<file path="config.mk">
export PLATFORM = ihp-sg13g2
export DESIGN_NAME = sobel_window_gen
export DESIGN_NICKNAME = d
export VERILOG_FILES = /design/src/rtl/sobel_pkg.sv /design/src/rtl/sobel_line_buffer.sv /design/src/rtl/sobel_window_gen.sv
export SDC_FILE = /design/constraint.sdc
export NUM_CORES = 2
export LEC_CHECK = 0
export BUFFER_PORTS_ARGS = -buffer_cell sg13g2_buf_4
export CORE_MARGIN = 20
export CORE_UTILIZATION = 55
export DETAILED_ROUTE_END_ITERATION = 6
export PLACE_DENSITY = 0.73
export SLEW_MARGIN = 40
export SYNTH_ARGS = -nofsm -noshare
export SYNTH_HDL_FRONTEND = slang
export SYNTH_HIERARCHICAL = 1
export SYNTH_SLANG_ARGS = --single-unit
export TNS_END_PERCENT = 5
</file>
<file path="constraint.sdc">
create_clock -name clk -period 7.8 [get_ports clk]
set_input_delay 1.95 -clock clk [delete_from_list [all_inputs] [get_ports clk]]
set_output_delay 1.95 -clock clk [all_outputs]
set_load 0.01 [all_outputs]
</file>
<file path="src/rtl/sobel_pkg.sv">
// Shared constants for the Sobel pipeline: window bus geometry and slice offsets.
package sobel_pkg;

  localparam int unsigned PIX_W = 8;
  localparam int unsigned WIN_W = 9 * PIX_W;

  localparam int unsigned P00_LSB = 8 * PIX_W;
  localparam int unsigned P01_LSB = 7 * PIX_W;
  localparam int unsigned P02_LSB = 6 * PIX_W;
  localparam int unsigned P10_LSB = 5 * PIX_W;
  localparam int unsigned P11_LSB = 4 * PIX_W;
  localparam int unsigned P12_LSB = 3 * PIX_W;
  localparam int unsigned P20_LSB = 2 * PIX_W;
  localparam int unsigned P21_LSB = 1 * PIX_W;
  localparam int unsigned P22_LSB = 0;

  // LSB of p[r][c] on a window bus of pixel width pw (p00 occupies the top slice).
  function automatic int unsigned win_lsb(input int unsigned r, input int unsigned c,
                                          input int unsigned pw);
    return (8 - (3 * r + c)) * pw;
  endfunction

endpackage

</file>
<file path="src/rtl/sobel_line_buffer.sv">
// One image row of storage: registered write, read returns the pre-write contents.
module sobel_line_buffer #(
  parameter int unsigned DEPTH = 128,
  parameter int unsigned WIDTH = 8
) (
  input  logic                     clk_i,
  input  logic                     we_i,
  input  logic [$clog2(DEPTH)-1:0] addr_i,
  input  logic [WIDTH-1:0]         wdata_i,
  output logic [WIDTH-1:0]         rdata_o
);

  // No reset: stale contents are never used before a full row has been written.
  logic [WIDTH-1:0] mem_q [DEPTH];

  assign rdata_o = mem_q[addr_i];

  always_ff @(posedge clk_i) begin
    if (we_i) mem_q[addr_i] <= wdata_i;
  end

endmodule

</file>
<file path="src/rtl/sobel_window_gen.sv">
// Raster pixel stream to 3x3 neighbourhood windows, one per interior pixel.
module sobel_window_gen #(
  parameter int unsigned IMG_WIDTH  = 128,
  parameter int unsigned IMG_HEIGHT = 128,
  parameter int unsigned PIX_W      = 8
) (
  input  logic               clk,
  input  logic               reset,
  input  logic [PIX_W-1:0]   pix_in,
  input  logic               pix_valid,
  input  logic               pix_sof,
  output logic               pix_ready,
  output logic [9*PIX_W-1:0] win_out,
  output logic               win_valid,
  input  logic               win_ready,
  output logic               frame_done
);
  import sobel_pkg::*;

  localparam int unsigned CW = $clog2(IMG_WIDTH);
  localparam int unsigned RW = $clog2(IMG_HEIGHT);
  localparam logic [CW-1:0] LAST_COL = CW'(IMG_WIDTH - 1);
  localparam logic [RW-1:0] LAST_ROW = RW'(IMG_HEIGHT - 1);

  logic [CW-1:0]      col_q, col_d, eff_col;
  logic [RW-1:0]      row_q, row_d, eff_row;
  logic [PIX_W-1:0]   lb0_rd, lb1_rd;
  logic [PIX_W-1:0]   win_q [3][3];
  logic [PIX_W-1:0]   win_d [3][3];
  logic [9*PIX_W-1:0] win_out_q, win_out_d;
  logic               win_valid_q, win_valid_d;
  logic               frame_done_q, frame_done_d;
  logic               accept;

  assign pix_ready  = !win_valid_q || win_ready;
  assign accept     = pix_valid && pix_ready;
  assign eff_col    = pix_sof ? '0 : col_q;
  assign eff_row    = pix_sof ? '0 : row_q;
  assign win_out    = win_out_q;
  assign win_valid  = win_valid_q;
  assign frame_done = frame_done_q;

  sobel_line_buffer #(.DEPTH(IMG_WIDTH), .WIDTH(PIX_W)) u_lb0 (
    .clk_i   (clk),
    .we_i    (accept),
    .addr_i  (eff_col),
    .wdata_i (pix_in),
    .rdata_o (lb0_rd)
  );

  sobel_line_buffer #(.DEPTH(IMG_WIDTH), .WIDTH(PIX_W)) u_lb1 (
    .clk_i   (clk),
    .we_i    (accept),
    .addr_i  (eff_col),
    .wdata_i (lb0_rd),
    .rdata_o (lb1_rd)
  );

  always_comb begin
    col_d        = col_q;
    row_d        = row_q;
    win_d        = win_q;
    win_out_d    = win_out_q;
    win_valid_d  = win_valid_q && !win_ready;
    frame_done_d = 1'b0;
    if (accept) begin
      for (int unsigned r = 0; r < 3; r++) begin
        win_d[r][0] = win_q[r][1];
        win_d[r][1] = win_q[r][2];
      end
      win_d[0][2] = lb1_rd;
      win_d[1][2] = lb0_rd;
      win_d[2][2] = pix_in;
      if (eff_col == LAST_COL) begin
        col_d        = '0;
        row_d        = (eff_row == LAST_ROW) ? '0 : eff_row + RW'(1);
        frame_done_d = (eff_row == LAST_ROW);
      end else begin
        col_d = eff_col + CW'(1);
        row_d = eff_row;
      end
      // Gating on col >= 2 drops the two columns left over from the previous row.
      if (eff_row >= RW'(2) && eff_col >= CW'(2)) begin
        win_valid_d = 1'b1;
        for (int unsigned r = 0; r < 3; r++) begin
          for (int unsigned c = 0; c < 3; c++) begin
            win_out_d[win_lsb(r, c, PIX_W) +: PIX_W] = win_d[r][c];
          end
        end
      end
    end
  end

  always_ff @(posedge clk or posedge reset) begin
    if (reset) begin
      col_q        <= '0;
      row_q        <= '0;
      win_q        <= '{default: '0};
      win_out_q    <= '0;
      win_valid_q  <= 1'b0;
      frame_done_q <= 1'b0;
    end else begin
      col_q        <= col_d;
      row_q        <= row_d;
      win_q        <= win_d;
      win_out_q    <= win_out_d;
      win_valid_q  <= win_valid_d;
      frame_done_q <= frame_done_d;
    end
  end

endmodule

</file>
# Yosys cells after proc, flatten, opt, wreduce, memory -nomap -nowiden
# Memories as Yosys holds them, arrays and structs flattened.
# Cells that the tools add are included.
word_totals:
  output_inout_bits: 75
  elab_cells: 37
  in_bits: 13
  regBits: 136
  mem_bits_rw: 2048
  n_memories: 2
op_classes:
  n_addsub: 2
  n_mux: 11
  magnitude_cmp: 2
  reduce_logical: 7
  n_eq_ne: 2
memory_table:
  columns: ["name", "words", "word_bits", "read_ports", "rd_ports_with_merged_regs", "write_ports", "line_no", "source"]
  rows:
  - ["u_lb0.mem_q", 128, 8, 1, 0, 1, "sobel_line_buffer.sv:14", "logic [WIDTH-1:0] mem_q [DEPTH];"]
  - ["u_lb1.mem_q", 128, 8, 1, 0, 1, "sobel_line_buffer.sv:14", null]
ops:
  columns: ["op", "n"]
  rows:
  - ["7-bit 2-to-1 mux", 5]
  - ["7-bit by 1-bit adder with 7-bit output (second input constant)", 2]
  - ["7-bit equality test (second input constant)", 2]
  - ["7-bit by 2-bit greater-or-equal comparator with 1-bit output (second input constant)", 2]
  - ["1-bit 2-to-1 mux", 6]
  - ["1-bit logical AND", 3]
  - ["1-bit zero test", 2]
  - ["2-bit AND reduction", 1]
  - ["1-bit logical OR", 1]

# Longest topological paths before layout
logic_depth:
  ltp_word: 5
  ltp_mapped: 18
  ltp_nobuf: 10

# By module
# Netlist, hierarchy kept.
modules_own_cells:
  columns: ["module", "cells_per_inst", "n_inst", "area_each_um2"]
  rows:
  - ["sobel_line_buffer", 3606, 2, 90515.1]
  - ["sobel_window_gen", 369, 1, 9977.3]

# Worst setup path after synthesis
# No wires, ideal clock.
synth_timing:
  path_kind: "in2reg"
  from: "input port pix_sof"
  to: "memory u_lb1.mem_q[61][5]"
  arrival_ps: 4037
  required_ps: 7678
  path_stages: 14
  path_slack_ps: 3640
  path_cell_list: "buf_1 > nor2b_1 > buf_16 > buf_16 > buf_4 > mux4_1 > mux2_1 > a221oi_1 > and4_1 > nand4_1 > buf_1 > buf_1 > buf_1 > mux2_1"
synth_via:
  elab_chain_cells: 2
synth_rtl:
  columns: ["item", "line_no", "source"]
  rows:
  - ["start: declaration", "sobel_window_gen.sv:11", "input logic pix_sof,"]
  - ["7-bit 2-to-1 mux", "sobel_window_gen.sv:37", "assign eff_col = pix_sof ? '0 : col_q;"]
  - ["via eff_col[0]", "sobel_window_gen.sv:25", "logic [CW-1:0] col_q, col_d, eff_col;"]
  - ["memory 128 x 8 bit", null, null]
  - ["via lb0_rd[5]", "sobel_window_gen.sv:27", "logic [PIX_W-1:0] lb0_rd, lb1_rd;"]
  - ["end: declaration", "sobel_line_buffer.sv:14", null]
# The timed path passes the listed nets, and every way through them passes these cells.

# Worst setup path in the final report
layout_timing:
  from: "input port pix_sof"
  to: "memory u_lb1.mem_q[13][5]"
# The elaborated chain is that of the path after synthesis.

==> flow_summary_export.csv <==
group,metric,value,unit
outcome,status,"complete, but fails checks",
outcome,violations,"fanout limit",
clock_tree,clockBufferDepth,4,
finish,nets,9986,
global_route,antenna_found_initial,2,
worst_setup_path,r2r_end,"u_lb1/mem_q[13][5]$_DFFE_PP_",
global_route,track_usage,13.4,%
power_and_ir_drop,max-vdd-ir-drop,6.58,mV
clock_tree,cts_tree,"done",
synthesis,ys_warn_count,5,
detailed_routing,via_count,67228,
global_route,grt_pass1_vias,70000,
sta,slew_violations,0,
sta,fin_skew,16.0,ps
finish,diodes,0,
finish,layout_common_cells,"mux2_1, dfrbpq_1, tiehi, buf_1, buf_16",
power_and_ir_drop,combPwrFrac,8.0,%
clock_tree,ctsResizeCount,0,
worst_hold_path,holdCritStartpoint,"u_lb1/mem_q[50][1]$_DFFE_PP_",
synthesis,synthFlopType,"dfrbpq_1",
finish,final_area,0.218,mm²
synthesis,synth_compound_gate_area_share,4.70,%
power_and_ir_drop,clockPowerShare,37.8,%
sta,worst_pin_slew,1320,ps
detailed_routing,wl_per_cell,42.4,µm
worst_hold_path,hold_path_class,"flip-flop to flip-flop",
clock_tree,cts-buffers-inserted,354,
floorplan,num_rows,155,
worst_setup_path,worstSetupPathType,"primary input to flip-flop",
synthesis,synth.cell_area,0.191,mm²
floorplan,io_pins,88,
worst_setup_path,r2r_slack,2980,ps
worst_setup_path,max_stage_delay,1070,ps
power_and_ir_drop,pwr-share-seq,54.2,%
worst_setup_path,critPathMostFrequentCell,"buf_1",
detailed_routing,drt_iter0_drc,4907,
sta,finalCriticalPeriod,6100,ps
global_route,grt-ovfl-total,0,
sta,setup_viol,0,
synthesis,synthCells,7581,
synthesis,syn_avg_cell_area,25.2,µm²
clock_tree,cts_setup_buffers,0,
worst_setup_path,arrival,6430,ps
floorplan,fp.dieW,629,µm
clock_tree,clk_latency,460,ps
finish,layoutNonFillerInstCount,10018,
sta,layout_setup_ws,1700,ps
worst_setup_path,crit_required,8130,ps
power_and_ir_drop,switching_power,5.24,mW
floorplan,design.die.area,0.396,mm²
worst_hold_path,min_delay_path_depth,1,
finish,post_route_cells_drive_above_1_share,5.58,%
power_and_ir_drop,p_leak,9520,nW
detailed_routing,drt-pass1-iter-count,6,
sta,setup_tns,0,ps
sta,period_share,78.2,%
clock_tree,cts.sinks,2184,
clock_tree,clk_pin_slew_worst_paths,20,ps
place,place.port_buffers,87,
synthesis,synth-seq-cells,2184,
power_and_ir_drop,power,29.3,mW
synthesis,synth.top_cell.area_share,56.0,%
synthesis,synth_area_leaders,"dfrbpq_1, mux2_1, mux4_1",
global_route,grt_pass1_wl,605000,µm
floorplan,core_area,0.345,mm²
sta,hold_viol,0,
power_and_ir_drop,p_int,24.0,mW
global_route,grt_max_degree,17,
place,dpl.cell_count,9617,
finish,mostFrequentLayoutCell,"mux2_1",
power_and_ir_drop,p_sw_share,17.9,%
worst_setup_path,crit_chain,"buf_4 -> nor2b_1 -> buf_1 -> buf_2 -> buf_1 -> buf_1 -> mux2_1 -> a221oi_1 -> a21oi_1 -> o21ai_1 -> and4_1 -> nand4_1 -> buf_1 -> buf_1 -> buf_1 -> mux2_1",
synthesis,muxShareOfSynthArea,27.9,%
synthesis,synth_comb_area_leader,"multiplexers",
synthesis,synth_cell_type_count,38,
floorplan,die_h,629,µm
floorplan,floorplan.initialDensity,55.4,%
sta,slew_headroom,47.5,%
worst_setup_path,r2r-start,"col_q[0]$_DFFE_PP0P_",
finish,area_growth,14.2,%
sta,clock.fmax,164,MHz
place,dp.final_hpwl,315000,µm
place,gp_congestion,0.541,
place,placed_area,0.200,mm²
detailed_routing,ant_nets,0,
job,cap_violations,0,
place,post-place-ws,1190,ps
detailed_routing,viasPerCell,6.71,
finish,final_util,63.2,%
synthesis,synth_xor_area_share,0,%
sta,rsz0062_at_grt,"no",
clock_tree,htree_levels,6,
clock_tree,cts_hold_buf,0,
sta,drv_fanout,1,
synthesis,synth_top_area_cell,"dfrbpq_1",
detailed_routing,routed_wl,425000,µm
worst_setup_path,path_max_fanout,8,
floorplan,num_tap_cells,0,
worst_setup_path,ff2ff_path_depth,15,
worst_setup_path,worstSetupEndpointType,"flip-flop",
synthesis,ys_seq_area_share,56.0,%
synthesis,synthSimpleGateAreaFrac,4.34,%
clock_tree,ctsRootBufferMaster,"buf_16",
worst_setup_path,cp_slowest_cell,"nand4_1",
sta,holdWs,313,ps
worst_hold_path,holdPathEnd,"u_lb1/mem_q[50][1]$_DFFE_PP_",
power_and_ir_drop,power.density,134,mW/mm²
detailed_routing,drcViolationCount,0,
worst_setup_path,setup.worst_path.start_class,"primary input",
[worst max-delay path: cells and delay by family]
kind,cells,cell delay [ps]
AND/OR/NAND/NOR,3,1650
buffers and inverters,8,2020
multiplexers,2,390
AO/OA/AOI/OAI,3,420
[layer usage]
metal	share of wire [%]	wire length [µm]	up-vias	global-route usage (%)
Metal5	0.17	731	-	0
Metal4	7.0	29600	88	1.46
Metal3	42	180000	2506	20.6
Metal2	51	215000	32369	32.7
Metal1	-	-	32265	-
[power groups by stage]
stage | Sequential [mW] | Clock, mW | Combinational, mW
2_1_floorplan | 15.9 | 0 | 1.63
3_3_place_gp | 16.0 | 0 | 2.26
3_5_place_dp | 16.0 | 0 | 2.29
4_1_cts | 15.9 | 11.0 | 2.31
5_1_grt | 15.9 | 11.5 | 2.52
6_report | 15.9 | 11.1 | 2.34
[area by class of cell]
class / count / area [µm²]
Tie cell: 2048 / 14900
Clock buffer: 401 / 18200
Inverter: 24 / 140
Multi-Input combinational cell: 4447 / 70600
Timing Repair Buffer: 914 / 7350
Sequential cell: 2184 / 107000
Fill cell: 15333 / 127000
[worst max path at each step]
stage,depth (start not counted),slack (ps),endpoint,startpoint
final,16,1700,u_lb1/mem_q[13][5]$_DFFE_PP_,pix_sof
after detailed placement,16,1190,u_lb1/mem_q[7][5]$_DFFE_PP_,pix_sof
after global placement,16,1160,u_lb1/mem_q[13][5]$_DFFE_PP_,pix_sof
after global routing,16,1550,u_lb1/mem_q[10][5]$_DFFE_PP_,pix_sof
after CTS,16,1850,u_lb1/mem_q[7][5]$_DFFE_PP_,pix_sof
after floorplan,1,3320,col_q[0]$_DFFE_PP0P_,reset
[logic make-up (layout without fill, tap and decap cells)]
logic type / after synthesis / after routing
mux: 2700 / 2700
flops: 2184 / 2184
buf+inv: 948 / 1339
simple gates: 942 / 942
compound gates: 805 / 805
other cells: 2 / 2048
[state kept, by name (all words and copies together), names as in the netlist]
register and count:
col_q 7, frame_done 1, row_q 7, u_lb0/mem_q 1024
u_lb1/mem_q 1024, win_out 72, win_q 48, win_valid 1
[synthesized netlist by cell type (83+ instances only)]
| master | count |
|---|---|
| nand2b_1 | 83 |
| dfrbpq_1 | 2184 |
| o21ai_1 | 175 |
| mux2_1 | 2482 |
| a221oi_1 | 176 |
| mux4_1 | 218 |
| nor2_1 | 271 |
| buf_1 | 259 |
| nand2_1 | 192 |
| buf_2 | 126 |
| a21oi_1 | 112 |
| a22oi_1 | 282 |
| buf_8 | 142 |
| buf_4 | 361 |
(Power assumes the default switching activity.)
